### src/rtl/fir_pkg.sv
// Shared constants and types for the FIR datapath (tap chain and output stage).
package fir_pkg;
  localparam int SUM_W      = 24;
  localparam int OUT_W      = 8;
  localparam int COEF_W     = 16;
  localparam int SAMPLE_W   = 8;
  localparam int FRAC_SHIFT = 15;

  typedef logic signed [SUM_W-1:0]    sum_t;
  typedef logic signed [SAMPLE_W-1:0] sample_t;

  // Event counter that sticks at all-ones instead of wrapping.
  function automatic logic [15:0] sat_inc(input logic [15:0] c);
    return (c == 16'hFFFF) ? c : c + 16'd1;
  endfunction
endpackage

### src/rtl/fir_out_fifo.sv
// Synchronous FIFO; the head is read straight from storage flops, so rdata
// and empty never depend combinationally on pop.
module fir_out_fifo #(
  parameter int W     = 8,
  parameter int DEPTH = 4
) (
  input  logic                       clk,
  input  logic                       reset,
  input  logic                       push,
  input  logic                       pop,
  input  logic [W-1:0]               wdata,
  output logic [W-1:0]               rdata,
  output logic                       full,
  output logic                       empty,
  output logic [$clog2(DEPTH+1)-1:0] count
);
  localparam int AW = $clog2(DEPTH);
  localparam int CW = $clog2(DEPTH+1);

  logic [DEPTH-1:0][W-1:0] mem_q, mem_d;
  logic [AW-1:0]           wr_q, wr_d, rd_q, rd_d;
  logic [CW-1:0]           cnt_q, cnt_d;
  logic                    do_push, do_pop;

  always_comb begin
    do_pop  = pop && (cnt_q != '0);
    // A full FIFO still takes a write when the head leaves the same cycle.
    do_push = push && ((cnt_q != CW'(DEPTH)) || do_pop);
    mem_d   = mem_q;
    wr_d    = wr_q;
    rd_d    = rd_q;
    cnt_d   = cnt_q;
    if (do_push) begin
      mem_d[wr_q] = wdata;
      wr_d        = wr_q + AW'(1);
    end
    if (do_pop) rd_d = rd_q + AW'(1);
    case ({do_push, do_pop})
      2'b10:   cnt_d = cnt_q + CW'(1);
      2'b01:   cnt_d = cnt_q - CW'(1);
      default: cnt_d = cnt_q;
    endcase
  end

  always_ff @(posedge clk) begin
    if (reset) begin
      mem_q <= '0;
      wr_q  <= '0;
      rd_q  <= '0;
      cnt_q <= '0;
    end else begin
      mem_q <= mem_d;
      wr_q  <= wr_d;
      rd_q  <= rd_d;
      cnt_q <= cnt_d;
    end
  end

  assign rdata = mem_q[rd_q];
  assign full  = (cnt_q == CW'(DEPTH));
  assign empty = (cnt_q == '0);
  assign count = cnt_q;
endmodule

### src/rtl/fir_output_stage.sv
// Tail of the transposed FIR: decimate, round/saturate the tap-chain sum to the
// sample domain, and queue results for a valid/ready consumer without stalling.
module fir_output_stage #(
  parameter int SUM_W      = fir_pkg::SUM_W,
  parameter int OUT_W      = fir_pkg::OUT_W,
  parameter int FRAC_SHIFT = fir_pkg::FRAC_SHIFT,
  parameter int DECIM      = 1,
  parameter int FIFO_DEPTH = 4
) (
  input  logic             clk,
  input  logic             reset,
  input  logic             sample_en,
  input  logic [SUM_W-1:0] sum_in,
  output logic [OUT_W-1:0] out_data,
  output logic             out_valid,
  input  logic             out_ready,
  output logic [15:0]      sat_count,
  output logic [15:0]      drop_count
);
  import fir_pkg::*;

  localparam int PH_W = (DECIM > 1) ? $clog2(DECIM) : 1;
  localparam int CW   = $clog2(FIFO_DEPTH+1);
  localparam logic signed [SUM_W:0] RND  = (SUM_W+1)'(2**(FRAC_SHIFT-1));
  localparam logic signed [SUM_W:0] MAXV = (SUM_W+1)'(2**(OUT_W-1) - 1);
  localparam logic signed [SUM_W:0] MINV = (SUM_W+1)'(-(2**(OUT_W-1)));

  logic [PH_W-1:0]   phase_q, phase_d;
  logic              v1_q, v1_d, v2_q, v2_d, sat2_q, sat2_d;
  logic [SUM_W-1:0]  s1_q, s1_d;
  logic [OUT_W-1:0]  q2_q, q2_d;
  logic [15:0]       sat_count_q, sat_count_d, drop_count_q, drop_count_d;
  logic signed [SUM_W:0] sum_ext, t;
  logic              sat_hi, sat_lo, pop, drop, fifo_full, fifo_empty;
  logic [CW-1:0]     fifo_count;

  always_comb begin
    phase_d = phase_q;
    if (sample_en) phase_d = (phase_q == PH_W'(DECIM-1)) ? '0 : phase_q + PH_W'(1);
    v1_d = sample_en && (phase_q == '0);
    s1_d = v1_d ? sum_in : s1_q;

    // One guard bit so adding the rounding constant cannot overflow.
    sum_ext = $signed({s1_q[SUM_W-1], s1_q});
    t       = (sum_ext + RND) >>> FRAC_SHIFT;
    sat_hi  = (t > MAXV);
    sat_lo  = (t < MINV);
    v2_d    = v1_q;
    sat2_d  = v1_q && (sat_hi || sat_lo);
    q2_d    = sat_hi ? MAXV[OUT_W-1:0] : sat_lo ? MINV[OUT_W-1:0] : t[OUT_W-1:0];

    pop          = out_valid && out_ready;
    drop         = v2_q && fifo_full && !pop;
    sat_count_d  = (v2_q && sat2_q) ? sat_inc(sat_count_q) : sat_count_q;
    drop_count_d = drop ? sat_inc(drop_count_q) : drop_count_q;
  end

  always_ff @(posedge clk) begin
    if (reset) begin
      phase_q      <= '0;
      v1_q         <= 1'b0;
      s1_q         <= '0;
      v2_q         <= 1'b0;
      sat2_q       <= 1'b0;
      q2_q         <= '0;
      sat_count_q  <= '0;
      drop_count_q <= '0;
    end else begin
      phase_q      <= phase_d;
      v1_q         <= v1_d;
      s1_q         <= s1_d;
      v2_q         <= v2_d;
      sat2_q       <= sat2_d;
      q2_q         <= q2_d;
      sat_count_q  <= sat_count_d;
      drop_count_q <= drop_count_d;
    end
  end

  fir_out_fifo #(.W(OUT_W), .DEPTH(FIFO_DEPTH)) u_fifo (
    .clk   (clk),
    .reset (reset),
    .push  (v2_q),
    .pop   (pop),
    .wdata (q2_q),
    .rdata (out_data),
    .full  (fifo_full),
    .empty (fifo_empty),
    .count (fifo_count)
  );

  assign out_valid  = !fifo_empty;
  assign sat_count  = sat_count_q;
  assign drop_count = drop_count_q;

  a_full_count: assert property (@(posedge clk) disable iff (reset)
    fifo_full == (fifo_count == CW'(FIFO_DEPTH)));
endmodule

### config.mk
export PLATFORM = asap7
export DESIGN_NAME = fir_output_stage
export DESIGN_NICKNAME = d
export VERILOG_FILES = /design/src/rtl/fir_pkg.sv /design/src/rtl/fir_out_fifo.sv /design/src/rtl/fir_output_stage.sv
export SDC_FILE = /design/constraint.sdc
export NUM_CORES = 1
export LEC_CHECK = 0
export BUFFER_PORTS_ARGS = -buffer_cell BUFx2_ASAP7_75t_R
export CORE_MARGIN = 1
export CORE_UTILIZATION = 50
export CORNER = TC
export DETAILED_ROUTE_END_ITERATION = 10
export GPL_TIMING_DRIVEN = 0
export PLACE_DENSITY = 0.75
export SYNTH_ARGS = -nofsm -noshare
export SYNTH_HDL_FRONTEND = slang
export SYNTH_HIERARCHICAL = 1
export SYNTH_MINIMUM_KEEP_SIZE = 0
export SYNTH_SLANG_ARGS = --single-unit
### constraint.sdc
# times in ps, capacitances in fF
create_clock -name clk -period 305 [get_ports clk]
set_input_delay 30.5 -clock clk [delete_from_list [all_inputs] [get_ports clk]]
set_output_delay 30.5 -clock clk [all_outputs]
set_load 2 [all_outputs]
# == Word-level counts from Yosys, hierarchy flattened ==
# Index checks and enable logic that the tools add are counted.
# classes
n_addsub,8
n_lt_le_gt_ge,5
eq_ne,6
n_mux,9
bitwise_logic,3
reduce_logical,19
# ops
op,n
$add A16 B1 Y16 const B,2
$bwmux W32,1
$eq A16 B16 Y1 const B,2
$add A24 B16 Y25 const B,1
$mux W8,3
$bmux W8 S2,1
$demux W8 S2,1
$gt A10 B8 Y1 const B,1
$lt A10 B8 Y1 const B,1
$logic_and A1 B1 Y1,9
$mux W7,1
$lt A2 B3 Y1 const B,2
$pmux W3 S2,1
$add A2 B1 Y2 const B,2
$reduce_and A2 Y1,2
$add A3 B1 Y3 const B,1
$eq A3 B3 Y1 const B,1
$logic_not A3 Y1,1
$ne A3 B3 Y1 const B,1
$not A1 Y1,3
$reduce_bool A3 Y1,1
$sub A3 B1 Y3 const B,1
$eq A2 B1 Y1 const B,1
$eq A2 B2 Y1 const B,1
7 further kinds,9
# word_totals
regBits,107
output_inout_bits,41
word_cells,66

# == Depth between registers and ports, before layout ==
# Gate-level depths: netlist of run 1.
# depth
word_depth,8
depth_mapped,10
mapped_depth_nobuf,7

# == Hierarchy ==
# The synthesis of run 1 kept the hierarchy.
# modules_own_cells
mod,n_inst,cells_each,area_per_inst_um2,seq_area_each_um2
fir_output_stage,1,279,35.969,15.455
fir_out_fifo,1,244,30.166,11.372

# == Worst setup path before layout of run 1 ==
# No wires, ideal clock.
# synth_timing
path_type,flip-flop to flip-flop
startpoint,reg u_fifo.cnt_q[1] (netlist: u_fifo/count[1])
endpoint,reg u_fifo/mem_q[23] (netlist name)
setup_time_ps,6.8
arrival_time_ps,311.9
slack_ps,-13.6
path_stages_with_launch,11
period_less_slack_ps,318.6
cell_sequence,DFFHQNx1 BUFx6f AND3x1 BUFx2 INVx1 AND2x2 INVx2 AND4x1 BUFx3 NOR2x1 OA211x2
# synth_via
elab_chain_len,6
word_cells_on_any_way,8
classes_between,eq/ne (1); reduce/logical (7)
# synth_lines
element,line,rtl
from (decl),fir_out_fifo.sv:22,"logic [CW-1:0] cnt_q, cnt_d;"
from (signal assigned),fir_out_fifo.sv:55,cnt_q <= cnt_d;
$logic_not A3 Y1,fir_out_fifo.sv:61,assign empty = (cnt_q == '0);
via fifo_empty,fir_output_stage.sv:34,"logic sat_hi, sat_lo, pop, drop, fifo_full, fifo_empty;"
$logic_not A1 Y1,fir_output_stage.sv:92,assign out_valid = !fifo_empty;
via out_valid,fir_output_stage.sv:15,"output logic out_valid,"
$logic_and A1 B1 Y1,fir_output_stage.sv:52,pop = out_valid && out_ready;
via pop,fir_output_stage.sv:34,
$logic_and A1 B1 Y1,fir_out_fifo.sv:26,do_pop = pop && (cnt_q != '0);
$logic_or A1 B1 Y1,fir_out_fifo.sv:28,do_push = push && ((cnt_q != CW'(DEPTH)) || do_pop);
$logic_and A1 B1 Y1,fir_out_fifo.sv:28,
to (signal assigned),fir_out_fifo.sv:52,mem_q <= mem_d;
to (decl),fir_out_fifo.sv:20,"logic [DEPTH-1:0][W-1:0] mem_q, mem_d;"
# The timed path passes the listed nets, and every way through them passes these cells.
# A chain may end at the register's enable or synchronous reset.

# == Worst setup path after layout of run 1 ==
# layout_timing
startpoint,reg u_fifo.rd_q[0]
endpoint,out out_data[0]
# layout_via
elab_chain_len,2
# layout_lines
element,line,rtl
from (decl),fir_out_fifo.sv:21,"logic [AW-1:0] wr_q, wr_d, rd_q, rd_d;"
from (signal assigned),fir_out_fifo.sv:54,rd_q <= rd_d;
$bmux W8 S2,fir_out_fifo.sv:59,assign rdata = mem_q[rd_q];
$mux W8 (implied by the code),fir_out_fifo.sv:59,
to (decl),fir_output_stage.sv:14,"output logic [OUT_W-1:0] out_data,"
# No other way between the ends. The select of a mux whose other input is x is not followed.

==> results of run 1 <==
-- kinds of logic after synthesis --
logic type / share of synthesized area [%]
compound gates: 23.1
xor+xnor: 3.66
buf+inv: 9.92
flops: 40.6
simple gates: 22.8
-- worst min-delay path by stage --
stage	slack (ps)	startpoint	cells after the start	end
detailed placement	52	v1_q	1	v2_q
global route	6	sum_in[20]	3	s1_q[20]
finish	10	sum_in[20]	3	s1_q[20]
floorplan	38	sample_en	1	v1_q
CTS	8	sum_in[20]	3	s1_q[20]
global placement	52	v1_q	1	v2_q
-- registers in the layout (all words and copies together) (netlist names), 2 cells and up --
register,cells
u_fifo/count,3
u_fifo/rd_q,2
sat_count,16
u_fifo/mem_q,32
u_fifo/wr_q,2
drop_count,16
s1_q,10
q2_q,8
-- Yosys cell counts --
cell type,instances,area share [%]
AND3x1_ASAP7_75t_R,22,2.9
BUFx3_ASAP7_75t_R,2,0.26
OR2x2_ASAP7_75t_R,11,1.5
XOR2x2_ASAP7_75t_R,6,1.5
AND5x1_ASAP7_75t_R,2,0.35
BUFx6f_ASAP7_75t_R,3,0.66
NOR2x2_ASAP7_75t_R,1,0.22
OR4x1_ASAP7_75t_R,14,2.2
XNOR2x2_ASAP7_75t_R,8,1.9
NOR3x1_ASAP7_75t_R,4,0.97
AND4x1_ASAP7_75t_R,4,0.62
AOI221x1_ASAP7_75t_R,8,2.5
AND2x4_ASAP7_75t_R,1,0.22
INVx4_ASAP7_75t_R,1,0.13
AOI211x1_ASAP7_75t_R,2,0.53
AO21x1_ASAP7_75t_R,44,5.8
BUFx4_ASAP7_75t_R,1,0.15
OAI21x1_ASAP7_75t_R,11,1.9
XNOR2x1_ASAP7_75t_R,1,0.26
INVx1_ASAP7_75t_R,86,5.7
NOR2x1_ASAP7_75t_R,25,3.3
AOI21x1_ASAP7_75t_R,6,1.1
NAND2x1_ASAP7_75t_R,28,3.7
OR3x1_ASAP7_75t_R,25,3.3
OA211x2_ASAP7_75t_R,51,9.0
OA21x2_ASAP7_75t_R,11,1.7
OA221x2_ASAP7_75t_R,1,0.35
NAND2x2_ASAP7_75t_R,2,0.44
BUFx2_ASAP7_75t_R,25,2.8
AND2x2_ASAP7_75t_R,15,2.0
DFFHQNx1_ASAP7_75t_R,92,41
INVx2_ASAP7_75t_R,3,0.26
NAND3x1_ASAP7_75t_R,1,0.24
OR5x1_ASAP7_75t_R,5,0.88
OA33x2_ASAP7_75t_R,1,0.22
-- cell usage in the layout, fill, tap and decap left out --
master / n
XNOR2x2_ASAP7_75t_R: 8
BUFx4_ASAP7_75t_R: 10
AND2x4_ASAP7_75t_R: 2
OR3x1_ASAP7_75t_R: 25
BUFx10_ASAP7_75t_R: 1
OA211x2_ASAP7_75t_R: 51
OR5x1_ASAP7_75t_R: 5
BUFx3_ASAP7_75t_R: 9
NAND2x2_ASAP7_75t_R: 3
XOR2x2_ASAP7_75t_R: 6
INVx6_ASAP7_75t_R: 1
AOI21x1_ASAP7_75t_R: 6
AND3x2_ASAP7_75t_R: 1
NAND2x1_ASAP7_75t_R: 28
BUFx4f_ASAP7_75t_R: 2
INVx3_ASAP7_75t_R: 2
OA221x2_ASAP7_75t_R: 1
OAI21x1_ASAP7_75t_R: 11
NOR2x1_ASAP7_75t_R: 24
BUFx2_ASAP7_75t_R: 90
NOR3x1_ASAP7_75t_R: 4
AND3x1_ASAP7_75t_R: 21
OR4x1_ASAP7_75t_R: 14
OA33x2_ASAP7_75t_R: 1
INVx1_ASAP7_75t_R: 84
AOI211x1_ASAP7_75t_R: 2
OA21x2_ASAP7_75t_R: 11
NOR2x2_ASAP7_75t_R: 2
AO21x1_ASAP7_75t_R: 44
AND4x1_ASAP7_75t_R: 4
NAND3x1_ASAP7_75t_R: 1
XNOR2x1_ASAP7_75t_R: 1
BUFx6f_ASAP7_75t_R: 6
AOI221x1_ASAP7_75t_R: 8
INVx2_ASAP7_75t_R: 4
AND2x2_ASAP7_75t_R: 14
DFFHQNx1_ASAP7_75t_R: 92
AND5x1_ASAP7_75t_R: 2
OR2x2_ASAP7_75t_R: 11
INVx4_ASAP7_75t_R: 1
-- layout make-up --
class / count / area (sq um) / area share, %
buffer: 30 / 2.68 / 3.52
multi-input combinational: 311 / 33.0 / 43.3
clock inverter: 2 / 0.190 / 0.249
clock buffer: 14 / 1.50 / 1.97
timing repair buffer: 74 / 5.50 / 7.21
inverter: 90 / 4.07 / 5.34
sequential: 92 / 26.8 / 35.2
tap: 84 / 2.45 / 3.21
-- what timing repair did --
action | in CTS | in global routing
setup endpoints to repair | 42 | 41
setup buffers | 6 | 0
gates cloned | 2 | 0
gates resized for setup | 9 | 2
hold endpoints to repair | 12 | 0
pin swaps | 3 | 2
hold buffers | 13 | 0
-- critical path, cell delays in order (launching register included) --
cell	delay [ps]
DFFHQNx1_ASAP7_75t_R	54
BUFx3_ASAP7_75t_R	27
BUFx6f_ASAP7_75t_R	27
NAND2x1_ASAP7_75t_R	11
OA211x2_ASAP7_75t_R	36
AO21x1_ASAP7_75t_R	24
BUFx2_ASAP7_75t_R	22
-- power groups by stage --
stage / combinational [mW] / sequential, mW / clock (mW)
finish: 0.0542 / 0.370 / 0.211
detailed placement: 0.0512 / 0.386 / 0
global route: 0.0571 / 0.370 / 0.224
floorplan: 0.0413 / 0.385 / 0
global placement: 0.0505 / 0.385 / 0
CTS: 0.0544 / 0.370 / 0.213
-- through the flow --
step                setup slack [ps]  instance area (sq um)
finish                          6.05                   76.2
global route                   -4.88                   76.2
CTS                             3.00                   76.3
detailed placement             -10.5                   72.7
global placement               -7.71                   72.7
floorplan                       6.09                   66.3
-- metal layers --
metal | share of wire, % | track usage [%] | wire length [um] | up-vias
M2 | 39 | 18.3 | 464 | 2517
M4 | 7.9 | 2.58 | 95 | 38
M3 | 50 | 17.4 | 601 | 213
M5 | 2.9 | 2.49 | 35 | 0
M6 | 0 | 0 | 0 | 0
M7 | 0 | 0 | 0 | -
M1 | - | - | - | 1939
==> Flow_metrics.wiki, run 1 <==
{| class="wikitable"
! Metric !! Value
|-
| Worst setup path endpoint || out_data[0]
|-
| Final Critical Period || 299 ps
|-
| Final GP Congestion || 0.529
|-
| Syn-to-layout area delta || 15.3%
|-
| Number of nets produced by synthesis || 551
|-
| End of the worst register-to-register path || drop_count[14]
|-
| Endpoint kind of the worst setup timing path || output pin
|-
| Top-level port count || 69
|-
| Average size of a mapped cell || 0.126 sq um
|-
| Sequential element share of the synthesized area || 40.6%
|-
| Slew headroom || 79.9%
|-
| Maximum number of pins on one net before global-route repair || 15
|-
| Wire length of the first global-routing pass || 1990 um
|-
| Initial Utilization || 50.9%
|-
| Arrival time reported for the critical path endpoint || 268 ps
|-
| Number of rows created at floorplan || 42
|-
| DIE AREA || 182 sq um
|-
| Drt drc || 0
|-
| Count of placed standard cells in the final layout, fillers left out || 697
|-
| Post-synthesis instance area || 66.1 sq um
|-
| Result of the run || finished, final reports clean
|-
| Port Buffer Count || 54
|-
| Synth Warn # || 33
|-
| TritonCTS buffer count || 9
|-
| Layout Nets || 636
|-
| RSZ-0062 raised after global routing || yes
|-
| Internal power of the cells || 0.481 mW
|-
| GR Overflow Total || 0
|-
| Layout cell share with drive strength beyond 1 || 38.7%
|-
| Via density || 6.75
|-
| Area of the placeable core || 130 sq um
|-
| Final max-slew violation count || 0
|-
| CTS tree || built
|-
| DPL Wire Length || 867 um
|-
| Final Hold Slack || 10.2 ps
|-
| Maximum Capacitance Violations || 0
|-
| Final standard cell utilization of the core || 58.7%
|-
| Post-layout power || 0.635 mW
|-
| Net switching fraction of the power || 24.3%
|-
| Die width || 13.5 um
|-
| Number of iterations in the first detailed-routing pass || 4
|-
| Mapped Cells || 523
|-
| Max Clock Freq || 3350 MHz
|-
| Count of cells along the worst register-to-register path || 8
|-
| Routed Wire Length || 1200 um
|-
| Reg power frac || 58.3%
|-
| Register-to-register setup slack || 7 ps
|-
| Max Clock Skew || 4.79 ps
|-
| Cell total after placement || 661
|-
| Total setup violations reported at the end of the flow || 0
|-
| Total power divided by cell area || 8330 mW/mm^2
|-
| First DRT Iteration DRCs || 82
|-
| Total vias in the final route || 4707
|-
| Buffers from clock root to sink, at most || 2
|-
| Net switching power figure || 0.154 mW
|-
| Critical path peak fanout || 10
|-
| Worst setup path startpoint || u_fifo/rd_q[0]
|-
| Setup Crit Path Kind || reg2out
|-
| # fillers || 680
|-
| Routed wire length per instance || 1.72 um
|-
| Clk pwr share || 33.2%
|-
| Final antenna-violating net count || 0
|-
| Maximum level of the CTS H-tree || 3
|-
| Combinational power share || 8.5%
|-
| Clock transition at the registers of the reported paths || 28 ps
|-
| Number of sinks on the clock net || 92
|-
| Global Route Usage Sum || 8.38%
|-
| Hold WC Path Type || in2reg
|-
| WP data required || 275 ps
|-
| Synth Register Bits || 92
|-
| Worst-Margin Slew || 64.2 ps
|-
| Die Y-Extent || 13.5 um
|-
| Number of global-route vias before repair || 4482
|-
| Worst reg2reg path startpoint || u_fifo/count[2]
|-
| Synth unique cells || 35
|-
| Setup tns final || 0 ps
|-
| Kind of start point of the critical path || register
|-
| Leakage || 75.5 nW
|-
| Number of antenna cells inserted || 0
|-
| Largest vdd supply drop || 2.59 mV
|-
| Hold violation count in the final report || 0
|-
| Final clock period utilization by the worst path || 98.0%
|-
| CTS Root Cell || BUFx4_ASAP7_75t_R
|-
| Latest clock arrival within the worst-skew pair || 65 ps
|}
(Power assumes the default switching activity.)
==> run 2, diff against run 1 <==
--- a/config.mk
+++ b/config.mk
@@ -6,12 +6,13 @@
 export NUM_CORES = 1
 export LEC_CHECK = 0
 export BUFFER_PORTS_ARGS = -buffer_cell BUFx2_ASAP7_75t_R
+export CELL_PAD_IN_SITES_DETAIL_PLACEMENT = 1
+export CELL_PAD_IN_SITES_GLOBAL_PLACEMENT = 1
 export CORE_MARGIN = 1
-export CORE_UTILIZATION = 50
+export CORE_UTILIZATION = 41
 export CORNER = TC
 export DETAILED_ROUTE_END_ITERATION = 10
-export GPL_TIMING_DRIVEN = 0
-export PLACE_DENSITY = 0.75
+export PLACE_DENSITY_LB_ADDON = 0.1
 export SYNTH_ARGS = -nofsm -noshare
 export SYNTH_HDL_FRONTEND = slang
 export SYNTH_HIERARCHICAL = 1
==> Flow_metrics.wiki, run 2 (synthesized netlist as in run 1, its figures left out) <==
{| class="wikitable"
! Metric !! Value
|-
| Drt drc || 0 (unchanged)
|-
| Worst-Margin Slew || 164 ps (was 64.2 ps)
|-
| GR Overflow Total || 0 (unchanged)
|-
| Leakage || 73.7 nW (was 75.5 nW)
|-
| Initial Utilization || 42.1% (was 50.9%)
|-
| Syn-to-layout area delta || 13.8% (was 15.3%)
|-
| Largest vdd supply drop || 2.58 mV (was 2.59 mV)
|-
| Final clock period utilization by the worst path || 96.1% (was 98.0%)
|-
| TritonCTS buffer count || 9 (unchanged)
|-
| Total power divided by cell area || 8220 mW/mm^2 (was 8330 mW/mm^2)
|-
| Endpoint kind of the worst setup timing path || output pin (unchanged)
|-
| CTS Root Cell || BUFx4_ASAP7_75t_R (unchanged)
|-
| Latest clock arrival within the worst-skew pair || 65 ps (about the same)
|-
| Buffers from clock root to sink, at most || 2 (unchanged)
|-
| Port Buffer Count || 54 (unchanged)
|-
| Routed wire length per instance || 1.95 um (was 1.72 um)
|-
| Highest Signal Layer || M5 (unchanged)
|-
| Die width || 14.7 um (was 13.5 um)
|-
| Layout Nets || 623 (was 636)
|-
| Number of antenna cells inserted || 0 (unchanged)
|-
| Cell total after placement || 661 (unchanged)
|-
| DPL Wire Length || 947 um (was 867 um)
|-
| Endpoint of the worst hold-timing path || v1_q (was s1_q[20])
|-
| Area of the placeable core || 157 sq um (was 130 sq um)
|-
| Maximum number of pins on one net before global-route repair || 33 (was 15)
|-
| WP data required || 275 ps (about the same)
|-
| Hold WC Path Type || in2reg (unchanged)
|-
| Worst Hold Launch || sample_en (was sum_in[20])
|-
| M4 Wirelength || 72 um (was 95 um)
|-
| CTS tree || built (unchanged)
|-
| Kind of start point of the critical path || register (unchanged)
|-
| Total setup violations reported at the end of the flow || 0 (unchanged)
|-
| Top-level port count || 69 (unchanged)
|-
| Number of sinks on the clock net || 92 (unchanged)
|-
| Total vias in the final route || 4614 (was 4707)
|-
| Die Y-Extent || 14.7 um (was 13.5 um)
|-
| Hold violation count in the final report || 0 (unchanged)
|-
| Via density || 6.68 (was 6.75)
|-
| Final Hold Slack || 4.67 ps (was 10.2 ps)
|-
| Setup Crit Path Kind || reg2out (unchanged)
|-
| Number of global-route vias before repair || 4512 (was 4482)
|-
| Worst reg2reg path startpoint || sat_count[4] (was u_fifo/count[2])
|-
| Most frequent standard cell in the layout excluding fill and tap cells || DFFHQNx1_ASAP7_75t_R (unchanged)
|-
| Maximum level of the CTS H-tree || 3 (unchanged)
|-
| Layout cell share with drive strength beyond 1 || 37.1% (was 38.7%)
|-
| Highest-count cells in the layout ignoring fill and taps || 92 x DFFHQNx1_ASAP7_75t_R, 85 x INVx1_ASAP7_75t_R, 67 x BUFx2_ASAP7_75t_R (was 92 x DFFHQNx1_ASAP7_75t_R, 90 x BUFx2_ASAP7_75t_R, 84 x INVx1_ASAP7_75t_R)
|-
| Final antenna-violating net count || 0 (unchanged)
|-
| Number of rows created at floorplan || 46 (was 42)
|-
| Maximum Capacitance Violations || 0 (unchanged)
|-
| Post-placement cell area || 72.5 sq um (was 72.7 sq um)
|-
| Register-to-register setup slack || 17 ps (was 7 ps)
|-
| End of the worst register-to-register path || sat_count[14] (was drop_count[14])
|-
| Routed Wire Length || 1350 um (was 1200 um)
|-
| Setup tns final || 0 ps (unchanged)
|-
| Max Clock Skew || 4.17 ps (was 4.79 ps)
|-
| Final max-slew violation count || 0 (unchanged)
|-
| Most flop-heavy register || u_fifo/mem_q (unchanged)
|-
| Slew headroom || 48.7% (was 79.9%)
|-
| M2 layer wirelength in the final routing || 591 um (was 464 um)
|-
| DIE AREA || 216 sq um (was 182 sq um)
|-
| Number of iterations in the first detailed-routing pass || 3 (was 4)
|-
| Wire length of the first global-routing pass || 2160 um (was 1990 um)
|-
| M3 wirelength from detailed routing || 642 um (was 601 um)
|-
| Arrival time reported for the critical path endpoint || 263 ps (was 268 ps)
|-
| Result of the run || finished, final reports clean (unchanged)
|-
| Final Critical Period || 293 ps (was 299 ps)
|-
| Count of placed standard cells in the final layout, fillers left out || 691 (was 697)
|-
| Critical path peak fanout || 16 (was 10)
|-
| Final GP Congestion || 0.538 (was 0.529)
|-
| Max Clock Freq || 3410 MHz (was 3350 MHz)
|-
| Hold Path Cell Cnt || 3 (unchanged)
|-
| # fillers || 1090 (was 680)
|-
| Largest register FFs || 32 (unchanged)
|-
| First DRT Iteration DRCs || 92 (was 82)
|-
| Clock transition at the registers of the reported paths || 26 ps (was 28 ps)
|-
| Count of cells along the worst register-to-register path || 5 (was 8)
|-
| Global Route Usage Sum || 7.77% (was 8.38%)
|-
| Final std cell area, no fill || 75.3 sq um (was 76.2 sq um)
|}
-- run 2: worst max path at each step --
| stage | cells past startpoint | startpoint | end |
|---|---|---|---|
| final | 5 | u_fifo/rd_q[0] | out_data[4] |
| after global routing | 5 | u_fifo/rd_q[0] | out_data[4] |
| after CTS | 5 | u_fifo/rd_q[0] | out_data[1] |
| after detailed placement | 8 | u_fifo/count[0] | u_fifo/mem_q[19] |
| after global placement | 8 | u_fifo/count[0] | u_fifo/mem_q[16] |
| after floorplan | 9 | u_fifo/count[1] | u_fifo/mem_q[11] |
-- run 2: layout make-up --
class	instances	area, sq um	share of cell area, %
flip-flops and latches	92	26.8	35.6
clock inverters	1	0.0729	0.0969
multi-input cells	310	32.9	43.7
repair buffers	92	7.35	9.76
well taps	92	2.68	3.56
inverters	90	4.04	5.37
clock buffers	14	1.41	1.88
-- run 2: worst max-delay path: stages, from the launching register on --
cell and delay (ps):
DFFHQNx1_ASAP7_75t_R 68, BUFx10_ASAP7_75t_R 36, NAND2x1_ASAP7_75t_R 11, OA211x2_ASAP7_75t_R 35
AO21x1_ASAP7_75t_R 23, BUFx2_ASAP7_75t_R 22
-- run 2: metal layers --
layer	vias to the layer above	GRT usage, %
M1	1911	-
M2	2511	18.2
M3	150	15.3
M4	42	1.99
M5	0	2.39
M6	0	0
M7	-	0
-- run 2: per-stage QoR --
| stage | util, % | power, mW | worst slack (ps) |
|---|---|---|---|
| floorplan | - | 0.426 | 6.09 |
| global placement | 46.2 | 0.436 | 15.2 |
| detailed placement | 46.2 | 0.437 | 12.1 |
| CTS | 47.7 | 0.623 | 2.20 |
| global route | 48.0 | 0.635 | -0.353 |
| finish | 48.0 | 0.618 | 11.8 |
-- run 2: power by group --
part           switching (mW)  internal (mW)  total (mW)
combinational          0.0273         0.0271      0.0544
sequential            0.00554          0.364       0.370
clock                   0.115         0.0789       0.194
total                   0.148          0.470       0.618
-- run 2: timing repair --
item | CTS | global route
resized for setup | 1 | 3
hold buffers | 12 | 0
gates cloned | 0 | 1
endpoints found under the setup margin | 1 | 19
endpoints found under the hold margin | 12 | 0
setup buffers | 0 | 2
==> run 3, diff against run 2 <==
--- a/config.mk
+++ b/config.mk
@@ -6,13 +6,11 @@
 export NUM_CORES = 1
 export LEC_CHECK = 0
 export BUFFER_PORTS_ARGS = -buffer_cell BUFx2_ASAP7_75t_R
-export CELL_PAD_IN_SITES_DETAIL_PLACEMENT = 1
-export CELL_PAD_IN_SITES_GLOBAL_PLACEMENT = 1
 export CORE_MARGIN = 1
-export CORE_UTILIZATION = 41
+export CORE_UTILIZATION = 50
 export CORNER = TC
 export DETAILED_ROUTE_END_ITERATION = 10
-export PLACE_DENSITY_LB_ADDON = 0.1
+export PLACE_DENSITY = 0.75
 export SYNTH_ARGS = -nofsm -noshare
 export SYNTH_HDL_FRONTEND = slang
 export SYNTH_HIERARCHICAL = 1
==> Flow_metrics.wiki, run 3 (synthesized netlist as in run 1, its figures left out) <==
{| class="wikitable"
! Metric !! Value
|-
| Result of the run || finished, final reports clean (unchanged)
|-
| Arrival time reported for the critical path endpoint || 261 ps (was 263 ps)
|-
| Critical path peak fanout || 34 (was 16)
|-
| Kind of start point of the critical path || register (unchanged)
|-
| Setup tns final || 0 ps (unchanged)
|-
| End of the worst register-to-register path || sat_count[14] (unchanged)
|-
| TritonCTS buffer count || 9 (unchanged)
|-
| Clock transition at the registers of the reported paths || 28 ps (was 26 ps)
|-
| Max Clock Skew || 4.22 ps (was 4.17 ps)
|-
| Final standard cell utilization of the core || 57.9% (was 48.0%)
|-
| Worst Hold Launch || sum_in[18] (was sample_en)
|-
| Layout cell share with drive strength beyond 1 || 36.6% (was 37.1%)
|-
| Area taken by flip-flops and latches || 26.8 sq um (unchanged)
|-
| Area of the placeable core || 130 sq um (was 157 sq um)
|-
| RSZ-0062 raised after global routing || no
|-
| First DRT Iteration DRCs || 146 (was 92)
|-
| Layout Nets || 619 (was 623)
|-
| GR Overflow Total || 0 (unchanged)
|-
| DPL Wire Length || 829 um (was 947 um)
|-
| Highest Signal Layer || M5 (unchanged)
|-
| Port Buffer Count || 54 (unchanged)
|-
| Drt drc || 0 (unchanged)
|-
| Leakage || 73.6 nW (was 73.7 nW)
|-
| Routed wire length per instance || 1.64 um (was 1.95 um)
|-
| Hold WC Path Type || in2reg (unchanged)
|-
| Maximum level of the CTS H-tree || 3 (unchanged)
|-
| Routed Wire Length || 1120 um (was 1350 um)
|-
| Largest vdd supply drop || 3.18 mV (was 2.58 mV)
|-
| WP data required || 275 ps (about the same)
|-
| Worst reg2reg path startpoint || sat_count[4] (unchanged)
|-
| Post-layout power || 0.662 mW (was 0.618 mW)
|-
| Most flop-heavy register || u_fifo/mem_q (unchanged)
|-
| Final max-slew violation count || 0 (unchanged)
|-
| Setup Crit Path Kind || reg2out (unchanged)
|-
| Final Hold Slack || 10.3 ps (was 4.67 ps)
|-
| M3 wirelength from detailed routing || 531 um (was 642 um)
|-
| Wire length of the first global-routing pass || 1840 um (was 2160 um)
|-
| Number of sinks on the clock net || 92 (unchanged)
|-
| Latest clock arrival within the worst-skew pair || 66 ps (was 65 ps)
|-
| Count of placed standard cells in the final layout, fillers left out || 680 (was 691)
|-
| Worst-Margin Slew || 158 ps (was 164 ps)
|-
| Post-placement cell area || 72.2 sq um (was 72.5 sq um)
|-
| # fillers || 658 (was 1090)
|-
| Die width || 13.5 um (was 14.7 um)
|-
| Total power divided by cell area || 8810 mW/mm^2 (was 8220 mW/mm^2)
|-
| Number of antenna cells inserted || 0 (unchanged)
|-
| Total setup violations reported at the end of the flow || 0 (unchanged)
|-
| Cell total after placement || 652 (was 661)
|-
| Final GP Congestion || 0.537 (was 0.538)
|-
| Final clock period utilization by the worst path || 95.5% (was 96.1%)
|-
| Maximum number of pins on one net before global-route repair || 35 (was 33)
|-
| Endpoint kind of the worst setup timing path || output pin (unchanged)
|-
| Hold Path Cell Cnt || 3 (unchanged)
|-
| M4 Wirelength || 85 um (was 72 um)
|-
| Top-level port count || 69 (unchanged)
|-
| DIE AREA || 182 sq um (was 216 sq um)
|-
| Area of combinational cells with multiple inputs || 32.9 sq um (about the same)
|-
| Largest register FFs || 32 (unchanged)
|-
| Buffers from clock root to sink, at most || 2 (unchanged)
|-
| Maximum Capacitance Violations || 0 (unchanged)
|-
| Most frequent standard cell in the layout excluding fill and tap cells || DFFHQNx1_ASAP7_75t_R (unchanged)
|-
| Number of rows created at floorplan || 42 (was 46)
|-
| Final antenna-violating net count || 0 (unchanged)
|-
| Endpoint of the worst hold-timing path || s1_q[18] (was v1_q)
|-
| Die Y-Extent || 13.5 um (was 14.7 um)
|-
| Final std cell area, no fill || 75.1 sq um (was 75.3 sq um)
|-
| Setup Slack @ Placement || 20.6 ps (was 12.1 ps)
|-
| CTS tree || built (unchanged)
|-
| Syn-to-layout area delta || 13.6% (was 13.8%)
|-
| Count of cells along the worst register-to-register path || 5 (unchanged)
|-
| Global Route Usage Sum || 7.75% (was 7.77%)
|-
| Initial Utilization || 50.9% (was 42.1%)
|-
| Final Critical Period || 291 ps (was 293 ps)
|-
| Via density || 6.65 (was 6.68)
|-
| Number of global-route vias before repair || 4219 (was 4512)
|-
| Number of iterations in the first detailed-routing pass || 4 (was 3)
|-
| Register-to-register setup slack || 16 ps (was 17 ps)
|-
| Worst Setup Slack, final || 13.8 ps (was 11.8 ps)
|-
| Total vias in the final route || 4525 (was 4614)
|-
| Max Clock Freq || 3430 MHz (was 3410 MHz)
|-
| Slew headroom || 50.7% (was 48.7%)
|-
| CTS Root Cell || BUFx4_ASAP7_75t_R (unchanged)
|-
| Hold violation count in the final report || 0 (unchanged)
|-
| Highest-count cells in the layout ignoring fill and taps || 92 x DFFHQNx1_ASAP7_75t_R, 85 x INVx1_ASAP7_75t_R, 67 x BUFx2_ASAP7_75t_R (unchanged)
|-
| M2 layer wirelength in the final routing || 472 um (was 591 um)
|}
## run 3: cell types whose count changed in the layout (fill, tap and decap cells not counted), sizes merged
cell / before / now
BUF: 106 / 101
INV: 91 / 93
## run 3: worst max-delay path by stage
stage                          from                to  slack (ps)  cells after the start
finish               u_fifo/rd_q[0]       out_data[0]          14                      5
CTS                  u_fifo/rd_q[0]       out_data[4]           5                      5
global route         u_fifo/rd_q[0]       out_data[0]           3                      5
floorplan           u_fifo/count[1]  u_fifo/mem_q[11]           6                      9
global placement    u_fifo/count[2]   u_fifo/mem_q[9]          22                      7
detailed placement  u_fifo/count[2]   u_fifo/mem_q[4]          21                      7
## run 3: routing by layer
layer  vias up  track usage, %
M1        1904               -
M2        2383            17.7
M3         197            15.1
M4          41            3.02
M5           0            2.12
M6           0               0
M7           -               0
## run 3: area by class of cell
cell class | instances | share of cell area, %
well taps | 84 | 3.26
repair buffers | 88 | 9.20
flip-flops and latches | 92 | 35.7
clock inverters | 3 | 0.388
multi-input cells | 310 | 43.7
clock buffers | 13 | 2.33
inverters | 90 | 5.38
## run 3: critical path: stages (launching register included)
cell	delay, ps
DFFHQNx1_ASAP7_75t_R	57
BUFx6f_ASAP7_75t_R	35
NAND2x1_ASAP7_75t_R	13
OA211x2_ASAP7_75t_R	36
AO21x1_ASAP7_75t_R	22
BUFx2_ASAP7_75t_R	21
## run 3: repair_timing
action / 4_1_cts / 5_1_grt
endpoints found under the hold margin: 11 / 0
setup buffers: 0 / 0
gates resized for setup: 2 / 2
endpoints found under the setup margin: 8 / 8
hold buffers: 12 / 0
## run 3: power breakdown
group / internal (mW) / switching (mW) / total [mW]
clock network: 0.114 / 0.125 / 0.240
registers: 0.364 / 0.00562 / 0.370
logic: 0.0267 / 0.0259 / 0.0527
